$ cat src/rtl/multicycle_control_fsm.sv
// Control FSM for a multi-cycle RV32I core (lw, sw, R-type, I-type ALU, beq, jal).
// Sequences fetch/decode/execute/memory/write-back and counts retired instructions.
module multicycle_control_fsm #(
  parameter bit MEM_WAIT = 1'b1,
  parameter int CNT_W    = 32
) (
  input  logic             clk,
  input  logic             rst,
  input  logic [6:0]       op,
  input  logic             zero,
  input  logic             mem_ready,
  output logic             pc_write,
  output logic             adr_src,
  output logic             mem_write,
  output logic             ir_write,
  output logic             reg_write,
  output logic [1:0]       result_src,
  output logic [1:0]       alu_src_a,
  output logic [1:0]       alu_src_b,
  output logic [1:0]       alu_op,
  output logic [1:0]       imm_src,
  output logic             illegal_op,
  output logic [3:0]       state_o,
  output logic [CNT_W-1:0] instret
);

  localparam logic [6:0] OP_LW  = 7'b0000011;
  localparam logic [6:0] OP_SW  = 7'b0100011;
  localparam logic [6:0] OP_R   = 7'b0110011;
  localparam logic [6:0] OP_I   = 7'b0010011;
  localparam logic [6:0] OP_JAL = 7'b1101111;
  localparam logic [6:0] OP_BEQ = 7'b1100011;

  typedef enum logic [3:0] {
    S_FETCH    = 4'd0,
    S_DECODE   = 4'd1,
    S_MEMADR   = 4'd2,
    S_MEMREAD  = 4'd3,
    S_MEMWB    = 4'd4,
    S_MEMWRITE = 4'd5,
    S_EXECR    = 4'd6,
    S_ALUWB    = 4'd7,
    S_EXECI    = 4'd8,
    S_JAL      = 4'd9,
    S_BEQ      = 4'd10
  } state_t;

  state_t           state_q, state_d;
  logic [CNT_W-1:0] instret_q, instret_d;
  logic             rdy;
  logic             pc_update;
  logic             branch;
  logic             retire;

  // Without memory waits every access is treated as completing immediately.
  assign rdy = (MEM_WAIT == 1'b0) ? 1'b1 : mem_ready;

  always_ff @(posedge clk or negedge rst) begin
    if (!rst) begin
      state_q   <= S_FETCH;
      instret_q <= '0;
    end else begin
      state_q   <= state_d;
      instret_q <= instret_d;
    end
  end

  always_comb begin
    state_d    = state_q;
    adr_src    = 1'b0;
    mem_write  = 1'b0;
    ir_write   = 1'b0;
    reg_write  = 1'b0;
    result_src = 2'b00;
    alu_src_a  = 2'b00;
    alu_src_b  = 2'b00;
    alu_op     = 2'b00;
    illegal_op = 1'b0;
    pc_update  = 1'b0;
    branch     = 1'b0;
    retire     = 1'b0;
    case (state_q)
      S_FETCH: begin
        ir_write   = rdy;
        pc_update  = rdy;
        alu_src_b  = 2'b10;
        result_src = 2'b10;
        if (rdy) state_d = S_DECODE;
      end
      S_DECODE: begin
        // Branch/jump target (OldPC + imm) is parked in ALUOut here.
        alu_src_a = 2'b01;
        alu_src_b = 2'b01;
        case (op)
          OP_LW, OP_SW: state_d = S_MEMADR;
          OP_R:         state_d = S_EXECR;
          OP_I:         state_d = S_EXECI;
          OP_JAL:       state_d = S_JAL;
          OP_BEQ:       state_d = S_BEQ;
          default: begin
            illegal_op = 1'b1;
            state_d    = S_FETCH;
          end
        endcase
      end
      S_MEMADR: begin
        alu_src_a = 2'b10;
        alu_src_b = 2'b01;
        state_d   = (op == OP_SW) ? S_MEMWRITE : S_MEMREAD;
      end
      S_MEMREAD: begin
        adr_src = 1'b1;
        if (rdy) state_d = S_MEMWB;
      end
      S_MEMWB: begin
        result_src = 2'b01;
        reg_write  = 1'b1;
        retire     = 1'b1;
        state_d    = S_FETCH;
      end
      S_MEMWRITE: begin
        adr_src   = 1'b1;
        mem_write = 1'b1;
        if (rdy) begin
          retire  = 1'b1;
          state_d = S_FETCH;
        end
      end
      S_EXECR: begin
        alu_src_a = 2'b10;
        alu_src_b = 2'b00;
        alu_op    = 2'b10;
        state_d   = S_ALUWB;
      end
      S_EXECI: begin
        alu_src_a = 2'b10;
        alu_src_b = 2'b01;
        alu_op    = 2'b10;
        state_d   = S_ALUWB;
      end
      S_JAL: begin
        alu_src_a = 2'b01;
        alu_src_b = 2'b10;
        pc_update = 1'b1;
        state_d   = S_ALUWB;
      end
      S_ALUWB: begin
        reg_write = 1'b1;
        retire    = 1'b1;
        state_d   = S_FETCH;
      end
      S_BEQ: begin
        alu_src_a = 2'b10;
        alu_src_b = 2'b00;
        alu_op    = 2'b01;
        branch    = 1'b1;
        retire    = 1'b1;
        state_d   = S_FETCH;
      end
      default: state_d = S_FETCH;
    endcase
  end

  always_comb begin
    case (op)
      OP_SW:   imm_src = 2'b01;
      OP_BEQ:  imm_src = 2'b10;
      OP_JAL:  imm_src = 2'b11;
      default: imm_src = 2'b00;
    endcase
  end

  assign instret_d = retire ? instret_q + CNT_W'(1) : instret_q;
  assign pc_write  = pc_update | (branch & zero);
  assign state_o   = state_q;
  assign instret   = instret_q;

endmodule

$ cat config.mk
export PLATFORM = ihp-sg13g2
export DESIGN_NAME = multicycle_control_fsm
export DESIGN_NICKNAME = d
export VERILOG_FILES = /design/src/rtl/multicycle_control_fsm.sv
export SDC_FILE = /design/constraint.sdc
export NUM_CORES = 1
export LEC_CHECK = 0
export BUFFER_PORTS_ARGS = -buffer_cell sg13g2_buf_2
export CAP_MARGIN = 10
export CELL_PAD_IN_SITES_DETAIL_PLACEMENT = 1
export CELL_PAD_IN_SITES_GLOBAL_PLACEMENT = 2
export CORE_MARGIN = 20
export CORE_UTILIZATION = 36
export CTS_CLUSTER_SIZE = 5
export DETAILED_ROUTE_END_ITERATION = 10
export PLACE_DENSITY = 0.83
export SLEW_MARGIN = 30
export SYNTH_ARGS = -nofsm -noshare
export SYNTH_HDL_FRONTEND = slang
export SYNTH_SLANG_ARGS = --single-unit
$ cat constraint.sdc
create_clock -name clk -period 3.7 [get_ports clk]
set_input_delay 0.37 -clock clk [delete_from_list [all_inputs] [get_ports clk]]
set_output_delay 0.37 -clock clk [all_outputs]
set_load 0.02 [all_outputs]
# Word-level counts from Yosys, hierarchy flattened
# Cells that the tools add are included.
# totals
regBits,36
output_inout_bits,52
elab_cells,58
# op_classes
addsub,1
n_eq_ne,19
n_mux,21
bitwise_logic,2
reduce_logical,13
# op_table
operator,n
"adder 32 x 1 -> 32 bit, second input constant",1
case mux 4 bit (6 select lines),1
case mux 4 bit (5 select lines),1
"== test 4 x 3 -> 1 bit, second input constant",4
case mux 2 bit (2 select lines),4
"== test 7 x 6 -> 1 bit, second input constant",2
"== test 7 bit, second input constant",2
"== test 4 bit, second input constant",3
2-to-1 mux 4 bit,3
OR reduction 2 bit,6
OR reduction 3 bit,3
"== test 4 x 2 -> 1 bit, second input constant",2
2-to-1 mux 1 bit,8
"== test 7 x 2 -> 1 bit, second input constant",1
"== test 7 x 5 -> 1 bit, second input constant",1
"!= test 2 bit, second input constant",3
case mux 2 bit (3 select lines),1
OR reduction 6 bit,1
"== test 4 x 1 -> 1 bit, second input constant",1
zero test 4 bit,1
case mux 1 bit (2 select lines),2
OR reduction 4 bit,1
2-to-1 mux 3 bit,1
AND reduction 3 bit,1
other kinds (2),2

# Depth between registers and ports, before layout
# Gate-level depths: netlist of run 1.
# depth
ltp_word,4
mapped_depth,8
mapped_depth_nobuf,6

# Least setup slack after synthesis of run 1
# No wires, ideal clock.
# synth_path
path_type,input -> output
from,input op[0]
to,output illegal_op
arrival_time_ns,1.091
t_required_ns,3.330
slack_ns,2.239
stages,4
cell_sequence,and2_1 > nand3_1 > nor3_1 > nor3_1
# synth_between
elab_chain_cells,4
# synth_rtl
item,line_no,rtl
start: declaration,9,"input logic [6:0] op,"
== test 7 x 6 -> 1 bit (tied with other cells),94,case (op)
OR reduction 6 bit (no source line) (*),--,
2-to-1 mux 1 bit (*),94,
2-to-1 mux 1 bit (*),82,case (state_q)
end: declaration,22,"output logic illegal_op,"
# Every way passes the cells marked *; elsewhere a longest branch is shown, timed or not.

# Worst setup path after layout of run 1
# layout_path
from,"register state_q[3], in the netlist state_o[3]"
to,output pc_write
# layout_between
elab_chain_cells,4
# layout_rtl
item,line_no,rtl
start: declaration,48,"state_t state_q, state_d;"
start signal: assignment,63,state_q <= state_d;
== test 4 bit,82,
2-to-1 mux 1 bit,82,
AND 1 bit,174,assign pc_write = pc_update | (branch & zero);
OR 1 bit (*),174,
end: declaration,12,"output logic pc_write,"
# Marked as above.

==> results by group, run 1 <==
Clocking
  – Clock Path Buffers: 2
  – Clk Latency, worst-skew pair: 0.23 ns
  – Htree depth: 3
  – Post-CTS Setup Inserts: 0
  – CTS tree: done
  – Clk slew on worst S/H paths: 0.04 ns
  – CTS Buf Count: 9
  – Clk sinks: 36
  – Clock Tree Root: buf_4
  – Post-CTS sizing: 0
  – CTS hold repair buffers: 0

Global routing
  – Remaining Overflow, GRT: 0
  – First-pass GRT wire length: 12.4 mm
  – Overall routing resource usage: 0.0559
  – Initial antenna violation count: 0
  – Vias in the first global route: 1909
  – Largest net degree at the start of global routing: 9

Flow run
  – Max cap viols: 0

Worst setup path
  – Worst path most repeated cell: buf_1
  – Worst R2R Path Depth: 7
  – Worst path max stage delay: 0.26 ns
  – Data arrival, critical path: 1.29 ns
  – Critical path class: flip-flop to output pin
  – Worst path top cell family by delay: buffers and inverters
  – Critical path startpoint category: flip-flop
  – Critical path endpoint category: output pin
  – CP cell instances: buf_1, buf_1, nand2b_1, a21o_1, a21oi_1, buf_2
  – Reg2reg setup slack: 2.25 ns
  – Worst Path Required: 3.33 ns
  – CP max stage cell: dfrbpq_1
  – FF-to-FF Start: instret[1]$_DFFE_PN0P_
  – Max FO, Critical Path: 8
  – Reg-to-Reg End: instret[25]$_DFFE_PN0P_
  – CP Buf/Inv Count: 3

Synthesis
  – Synthesized area per cell: 16.2 um^2
  – Cell taking the most area after synthesis: dfrbpq_1
  – Post-synthesis cell type count: 29
  – Synth top area share: 0.474
  – Register area share after synthesis: 0.474
  – Yosys warning total: 1
  – Synth Net Count: 241
  – Main synth FF type: dfrbpq_1
  – Synthesized area: 3720 um^2
  – Top post-synthesis cells by area: dfrbpq_1, xnor2_1, xor2_1
  – Mapped Cells: 230
  – #FFs+latches synth: 36

Detailed routing
  – Routed Antenna Nets: 0
  – DRC: 0
  – DRT iter0 DRCs: 89
  – Drt total wl: 7.83 mm
  – Vias/cell: 5.68
  – DR pass1 iterations: 3
  – Vias: 1762
  – Wire length per cell: 25.3 um

Timing
  – RSZ-0062 raised after global routing: false
  – Slew of the pin with the lowest slew margin: 0.372 ns
  – Setup_tns: 0 ns
  – Worst-case clock skew: 0.00342 ns
  – WHS: 0.289 ns
  – Final Setup Violations: 0
  – Minimum clock period: 1.66 ns
  – Pins over their fanout limit: 0
  – Fin crit share: 0.447
  – Slew margin rel.: 0.851
  – Fmax: 0.604 GHz
  – Max Slew Vio Count: 0
  – Final Hold Fails: 0

Floorplan
  – Num ports: 63
  – Die height: 142 um
  – Die area: 20100 um^2
  – Tap Cells: 0
  – Die X: 142 um
  – Starting density of the core: 0.374
  – Rows: 26
  – Core area: 9950 um^2

Final layout
  – Area added between synthesis and finish: 19.2%
  – Post-route non-filler standard cell count: 310
  – Share of cells above drive strength 1: 0.239
  – Final Util: 0.445
  – # fillers: 710
  – ANT cells: 0
  – Commonest non-fill, non-tap cells in the layout: buf_2, dfrbpq_1, xnor2_1
  – Nets: 319
  – Most common cell after layout, fill and taps aside: buf_2

Placement
  – Port Buffer Count: 62
  – GPL Wtd Cong: 0.523
  – Placed instance count: 297
  – Dpl hpwl: 6.36 mm

Power
  – Pwr dens: 243 nW/um^2
  – Pleak: 337 nW
  – Tot Pwr: 1.08 mW
  – Worst vdd ir: 2.20 mV

Worst hold path
  – Hold Path End: instret[19]$_DFFE_PN0P_
  – Hold depth: 1
  – Hold path start: instret[19]$_DFFE_PN0P_
  – Hold Crit Class: flip-flop to flip-flop

Outcome
  – Status: finished clean
-- worst max-delay path by stage --
stage / start / end / slack (ns) / cells past startpoint
after floorplan: op[0] / illegal_op / 2.24 / 4
after global placement: mem_ready / instret[30]$_DFFE_PN0P_ / 2.21 / 7
after detailed placement: mem_ready / instret[25]$_DFFE_PN0P_ / 2.16 / 8
after CTS: state_o[3]$_DFFE_PN0P_ / pc_write / 2.04 / 6
after global routing: state_o[3]$_DFFE_PN0P_ / alu_op[1] / 1.91 / 7
final: state_o[3]$_DFFE_PN0P_ / pc_write / 2.04 / 6
-- cell families (layout without fill, tap and decap cells) --
logic type	after synthesis	count (layout)	synth area share
flops	36	36	0.474
buf+inv	22	102	0.0478
xor+xnor	33	33	0.129
simple gates	112	112	0.278
compound gates	27	27	0.0717
-- final cells by class --
class,instances,area [um^2],share of cell area
clock buffer,9,131,0.0295
inverter,10,54.4,0.0123
multi-input combinational,172,1780,0.401
sequential,36,1760,0.398
clock inverter,4,21.8,0.00491
timing repair buffer,79,686,0.155
-- power by group --
| part | switching [mW] | internal [mW] |
|---|---|---|
| sequential | 0.0285 | 0.563 |
| clock | 0.0914 | 0.0922 |
| combinational | 0.181 | 0.120 |
-- synthesized netlist by cell type, drive strengths merged (9+ instances only) --
library cell and instances:
dfrbpq 36, buf 12, a21oi 10, nand3 14
nor3 15, inv 10, nand4 10, nand2 17
o21ai 12, xnor2 22, nor2 16, xor2 11
and2 9
-- flip-flops by register name, summed over array words and instances, names as in the netlist --
register,flops
instret,32
state_o,4
-- through the flow --
| stage | cell area [um^2] | setup slack (ns) |
|---|---|---|
| after detailed placement | 4280 | 2.16 |
| after global placement | 4280 | 2.21 |
| after global routing | 4430 | 1.91 |
| after CTS | 4430 | 2.04 |
| after floorplan | 3720 | 2.24 |
| final | 4430 | 2.04 |
-- layer usage --
metal / wire (um) / GRT usage / vias to the layer above
Metal5: 0 / 0 / -
Metal2: 4260 / 0.143 / 787
Metal1: - / - / 973
Metal3: 3560 / 0.0873 / 2
Metal4: 9 / 0 / 0
Power figures use the tool's default switching activity.
==> run 2, diff against run 1 <==
- CORE_UTILIZATION: 36 -> 34
- PLACE_DENSITY: 0.83 -> 0.79
- clock period: 3.7 -> 1.68 ns (I/O delays scaled with it)
==> run 2 against run 1 <==
  * Utilization decreased by 1.2 points
  * Non-clock buffer count unchanged
  * Clock power increased by 120%
  * Die area increased by 4.2%
  * Setup slack got worse by 1.8 ns
  * Clock skew increased by 0.0015 ns
  * Critical path type is now flip-flop to flip-flop
==> results by group, run 2 (synthesis results as in run 1) <==
Floorplan
  – Starting density of the core: 0.363 (-0.0103)
  – Rows: 26 (unchanged)
  – Tap Cells: 0 (unchanged)
  – Core area: 10200 um^2 (+2.8%)
  – Num ports: 63 (unchanged)
  – Die height: 145 um (+2.1%)
  – Die X: 145 um (+2.1%)
  – Die area: 20900 um^2 (+4.2%)

Timing
  – Final Setup Violations: 0 (unchanged)
  – RSZ-0062 raised after global routing: false
  – Worst-case clock skew: 0.00490 ns (+0.00148 ns)
  – Setup_tns: 0 ns (unchanged)
  – Max Slew Vio Count: 0 (unchanged)
  – Fin crit share: 0.832
  – Slew of the pin with the lowest slew margin: 0.370 ns (-0.00250 ns)
  – Minimum clock period: 1.40 ns
  – Pins over their fanout limit: 0 (unchanged)
  – Final Hold Fails: 0 (unchanged)
  – Fmax: 0.715 GHz
  – Slew margin rel.: 0.852 (+0.000997)

Clocking
  – Post-CTS sizing: 0 (unchanged)
  – Clock Path Buffers: 2 (unchanged)
  – Clk sinks: 36 (unchanged)
  – Htree depth: 3 (unchanged)
  – CTS tree: done
  – Clk Latency, worst-skew pair: 0.22 ns (about the same)
  – Clock Tree Root: buf_4
  – Clk slew on worst S/H paths: 0.04 ns (about the same)
  – Post-CTS Setup Inserts: 0 (unchanged)
  – CTS hold repair buffers: 0 (unchanged)
  – CTS Buf Count: 9 (unchanged)

Detailed routing
  – Routed Antenna Nets: 0 (unchanged)
  – Vias: 1736 (-1.5%)
  – Metal4 wire length: 36 um (+300%)
  – Metal3 WL post-DR: 3.54 mm (-0.37%)
  – Highest metal layer with signal wires: Metal4
  – DRC: 0 (unchanged)
  – Drt total wl: 8.04 mm (+2.7%)
  – Vias/cell: 5.60 (-1.5%)
  – DR pass1 iterations: 4 (+1)
  – WL Metal2: 4.46 mm (+4.7%)
  – DRT iter0 DRCs: 72 (-19%)
  – Wire length per cell: 25.9 um (+2.7%)

Worst setup path
  – Critical path class: flip-flop to flip-flop
  – Worst path top cell family by delay: simple AND/OR/NAND/NOR gates
  – Critical path endpoint category: flip-flop
  – Worst path max stage delay: 0.28 ns (+0.02 ns)
  – Data arrival, critical path: 1.51 ns (+0.22 ns)
  – Max FO, Critical Path: 6 (-2)
  – Critical path startpoint category: flip-flop
  – CP cell instances: and4_1, nand4_1, nor4_2, nand4_1, xnor2_1
  – CP Buf/Inv Count: 0 (-3)
  – Worst Path Required: 1.79 ns (-1.54 ns)
  – Worst path most repeated cell: nand4_1
  – CP max stage cell: nor4_2

Power
  – Sequential share of power: 0.550 (about the same)
  – Pwr dens: 534 nW/um^2 (+120%)
  – Internal power: 1.71 mW (+120%)
  – Tot Pwr: 2.37 mW (+120%)
  – Switching pwr: 0.657 mW (+120%)
  – Pleak: 354 nW (+5.2%)
  – Worst vdd ir: 5.87 mV (+170%)
  – Clk pwr share: 0.169 (-0.002)
  – Net Sw Frac: 0.277 (-0.00218)
  – Comb power frac: 0.281 (+0.002)

Placement
  – Dpl cell area: 4280 um^2 (unchanged)
  – GPL Wtd Cong: 0.496 (-5.2%)
  – Dpl hpwl: 6.53 mm (+2.7%)
  – Port Buffer Count: 62 (unchanged)
  – Placed instance count: 297 (unchanged)

Final layout
  – Commonest non-fill, non-tap cells in the layout: buf_2, dfrbpq_1, xnor2_1
  – # fillers: 744 (+4.8%)
  – Largest register FFs: 32 (unchanged)
  – Area added between synthesis and finish: 19.2% (unchanged)
  – Nets: 319 (unchanged)
  – Final Util: 0.433 (-0.0123)
  – Share of cells above drive strength 1: 0.239 (unchanged)
  – Final Instance Area: 4430 um^2 (unchanged)
  – Post-route non-filler standard cell count: 310 (unchanged)
  – Most common cell after layout, fill and taps aside: buf_2
  – ANT cells: 0 (unchanged)

Global routing
  – Remaining Overflow, GRT: 0 (unchanged)
  – First-pass GRT wire length: 12.8 mm (+3.3%)
  – Vias in the first global route: 1966 (+3.0%)
  – Largest net degree at the start of global routing: 9 (unchanged)
  – Initial antenna violation count: 0 (unchanged)
  – Overall routing resource usage: 0.0536 (-0.00230)

Flow run
  – Max cap viols: 0 (unchanged)

Outcome
  – Status: finished clean

Worst hold path
  – Hold Crit Class: input port to asynchronous set/reset pin
[run 2: worst reg2reg max path, stage delays in order, from the launching register on]
cell,delay (ns)
dfrbpq_1,0.25
and4_1,0.24
nand4_1,0.21
nor4_2,0.28
nand4_1,0.19
xnor2_1,0.11
[run 2: cell type report]
type	instances	area, um^2	share of cell area
clock buffers	9	131	0.0295
flip-flops and latches	36	1760	0.398
multi-input cells	172	1780	0.401
inverters	10	54.4	0.0123
clock inverters	4	21.8	0.00491
repair buffers	79	686	0.155
[run 2: final timing paths]
path | slack [ns] | to | cells after the start | startpoint
min in group clk | 0.20 | state_o[3]$_DFFE_PN0P_ | 4 | op[5]
max in group asynchronous | 0.99 | instret[18]$_DFFE_PN0P_ | 3 | rst
worst min-delay path | 0.18 | instret[3]$_DFFE_PN0P_ | 1 | rst
worst min register to register | 0.29 | instret[6]$_DFFE_PN0P_ | 1 | instret[6]$_DFFE_PN0P_
worst max register to register | 0.28 | instret[25]$_DFFE_PN0P_ | 5 | instret[7]$_DFFE_PN0P_
worst max-delay path | 0.28 | instret[25]$_DFFE_PN0P_ | 5 | instret[7]$_DFFE_PN0P_
[run 2: through the flow]
stage | setup WS, ns | hold slack [ns]
finish | 0.282 | 0.182
global route | 0.152 | 0.170
CTS | 0.260 | 0.180
detailed placement | 0.284 | 0.271
global placement | 0.316 | 0.267
floorplan | 0.390 | 0.265
[run 2: metal layers]
layer / GRT usage / vias to the layer above
Metal3: 0.0873 / 7
Metal2: 0.132 / 758
Metal4: 0 / 0
Metal5: 0 / -
Metal1: - / 971
[run 2: power by group through the flow]
stage | Clock, mW | Combinational (mW) | Sequential (mW)
final | 0.401 | 0.665 | 1.30
after global routing | 0.448 | 0.740 | 1.31
after CTS | 0.416 | 0.687 | 1.30
after detailed placement | 0 | 0.683 | 1.32
after global placement | 0 | 0.687 | 1.31
after floorplan | 0 | 0.383 | 1.34
==> run 3, diff against run 2 <==
- CORE_UTILIZATION: 34 -> 30
- PLACE_DENSITY: 0.79 -> 0.73
- clock period: 1.68 -> 1.2 ns (I/O delays scaled with it)
==> run 3 against run 2 <==
  * Combinational power is 91% higher
  * Critical path depth up 1
  * Non-clock buffer count increased by 37
  * Final area increased by 13%
  * Via count up 9.9%
  * Clock skew increased by 0.0037 ns
==> results by group, run 3 (synthesis results as in run 1) <==
Floorplan
  – Tap Cells: 0 (unchanged)
  – Die height: 151 um (+4.7%)
  – Num ports: 63 (unchanged)
  – Core area: 11700 um^2 (+15%)
  – Rows: 28 (+7.7%)
  – Die X: 151 um (+4.7%)
  – Starting density of the core: 0.317 (-0.0464)
  – Die area: 22900 um^2 (+9.6%)

Final layout
  – # fillers: 840 (+13%)
  – Area of the multi-input gates: 1880 um^2 (+5.7%)
  – Commonest non-fill, non-tap cells in the layout: buf_2, buf_1, dfrbpq_1
  – Area added between synthesis and finish: 34.4%
  – ANT cells: 0 (unchanged)
  – Nets: 356 (+12%)
  – Share of cells above drive strength 1: 0.326 (+0.0870)
  – Post-route non-filler standard cell count: 350 (+13%)
  – Register area: 1780 um^2 (+0.93%)
  – Largest register FFs: 32 (unchanged)
  – Most common cell after layout, fill and taps aside: buf_2

Timing
  – Final Hold Fails: 0 (unchanged)
  – Worst-case clock skew: 0.00855 ns (+0.00366 ns)
  – Fmax: 0.849 GHz (+19%)
  – Slew of the pin with the lowest slew margin: 0.220 ns (-0.150 ns)
  – Max Slew Vio Count: 0 (unchanged)
  – WHS: 0.142 ns (-0.0393 ns)
  – Final Setup Violations: 0 (unchanged)
  – RSZ-0062 raised after global routing: true
  – Fin crit share: 0.982 (+0.150)
  – Setup_tns: 0 ns (unchanged)
  – Pins over their fanout limit: 0 (unchanged)
  – Minimum clock period: 1.18 ns (-0.220 ns)
  – Slew margin rel.: 0.912 (+0.0597)

Placement
  – Placed instance count: 329 (+11%)
  – Dpl hpwl: 6.97 mm (+6.6%)
  – GPL Wtd Cong: 0.527 (+6.3%)
  – Port Buffer Count: 62 (unchanged)

Global routing
  – Initial antenna violation count: 0 (unchanged)
  – First-pass GRT wire length: 13.6 mm (+6.2%)
  – Remaining Overflow, GRT: 0 (unchanged)
  – Vias in the first global route: 2071 (+5.3%)
  – Overall routing resource usage: 0.0521 (-0.00144)
  – Largest net degree at the start of global routing: 9 (unchanged)

Power
  – Worst vdd ir: 10.7 mV (+82%)
  – Pwr dens: 737 nW/um^2 (+38%)
  – Pleak: 419 nW (+18%)

Clocking
  – CTS tree: done
  – Clk Latency, worst-skew pair: 0.23 ns (about the same)
  – CTS hold repair buffers: 0 (unchanged)
  – Clock Tree Root: buf_4
  – CTS Buf Count: 9 (unchanged)
  – Clk sinks: 36 (unchanged)
  – Clk slew on worst S/H paths: 0.05 ns (about the same)
  – Htree depth: 3 (unchanged)
  – Clock Path Buffers: 2 (unchanged)

Detailed routing
  – Drt total wl: 8.66 mm (+7.6%)
  – Vias/cell: 5.45 (-2.7%)
  – DR pass1 iterations: 4 (unchanged)
  – Wire length per cell: 24.7 um (-4.7%)
  – DRC: 0 (unchanged)
  – Routed Antenna Nets: 0 (unchanged)
  – Vias: 1907 (+9.9%)
  – DRT iter0 DRCs: 67 (-6.9%)

Worst setup path
  – Data arrival, critical path: 1.28 ns (-0.23 ns)
  – Worst Path Required: 1.30 ns (-0.49 ns)
  – Critical path class: flip-flop to flip-flop
  – CP max stage cell: dfrbpq_2
  – Worst path max stage delay: 0.19 ns (-0.09 ns)
  – CP cell instances: and3_1, nand4_1, a21o_1, buf_8, nor4_2, xor2_1
  – Max FO, Critical Path: 8 (+2)
  – Critical path startpoint category: flip-flop
  – Critical path endpoint category: flip-flop

Outcome
  – Status: finished clean

Flow run
  – Max cap viols: 0 (unchanged)

Worst hold path
  – Hold Crit Class: input port to asynchronous set/reset pin
-- run 3: cell count changes in the layout (fill, tap and decap cells not counted), sizes merged --
cell	delta
buf	+40
-- run 3: per-stage QoR --
| step | area (um^2) | worst slack (ns) | utilization | power, mW |
|---|---|---|---|---|
| 6_report | 5000 | 0.0216 | 0.426 | 3.68 |
| 5_1_grt | 5000 | -0.0413 | 0.426 | 3.87 |
| 4_1_cts | 4860 | 0.00684 | 0.415 | 3.59 |
| 3_5_place_dp | 4590 | 0.0214 | 0.391 | 2.89 |
| 3_3_place_gp | 4590 | 0.0599 | 0.391 | 2.87 |
| 2_1_floorplan | 3800 | -0.0799 | - | 2.43 |
-- run 3: per-layer routing --
layer	routed length (um)	part of all wire	global-route usage
Metal5	0	0	0
Metal4	17	0.0020	0
Metal3	3610	0.42	0.0800
Metal2	5030	0.58	0.135
-- run 3: repair_timing --
action	CTS	global route
setup buffers	0	6
setup endpoints to repair	11	27
pin swaps	1	5
resized for setup	18	18
-- run 3: critical path: cells and delay by family (launching register included) --
kind,cells,cell delay (ns)
AOI/OAI and AO/OA,1,0.18
DFF,1,0.19
xor gates and xnor gates,1,0.13
and+or+nand+nor,3,0.44
buffers and inverters,1,0.10
-- run 3: layout make-up --
type	instances	share of cell area
clock buffer	12	0.0305
timing repair buffer	116	0.221
clock inverter	4	0.00436
multi-input combinational	172	0.376
inverter	10	0.0116
sequential	36	0.356
-- run 3: path summary, 6_finish.rpt --
kind                                         startpoint                      end  slack [ns]  cells after the start
worst max-delay path             instret[3]$_DFFE_PN0P_  instret[31]$_DFFE_PN0P_        0.02                      6
worst min-delay path                                rst  instret[17]$_DFFE_PN0P_        0.14                      1
worst max register to register   instret[3]$_DFFE_PN0P_  instret[31]$_DFFE_PN0P_        0.02                      6
worst min register to register  instret[31]$_DFFE_PN0P_  instret[31]$_DFFE_PN0P_        0.29                      1
max in group asynchronous                           rst   instret[6]$_DFFE_PN0P_        0.77                      2
min in group clk                                  op[5]   state_o[3]$_DFFE_PN0P_        0.14                      4
-- run 3: power by group --
| group | internal (mW) | total [mW] | switching (mW) |
|---|---|---|---|
| combinational | 0.594 | 1.27 | 0.681 |
| sequential | 1.75 | 1.80 | 0.0575 |
| clock | 0.312 | 0.605 | 0.293 |
| total | 2.65 | 3.68 | 1.03 |
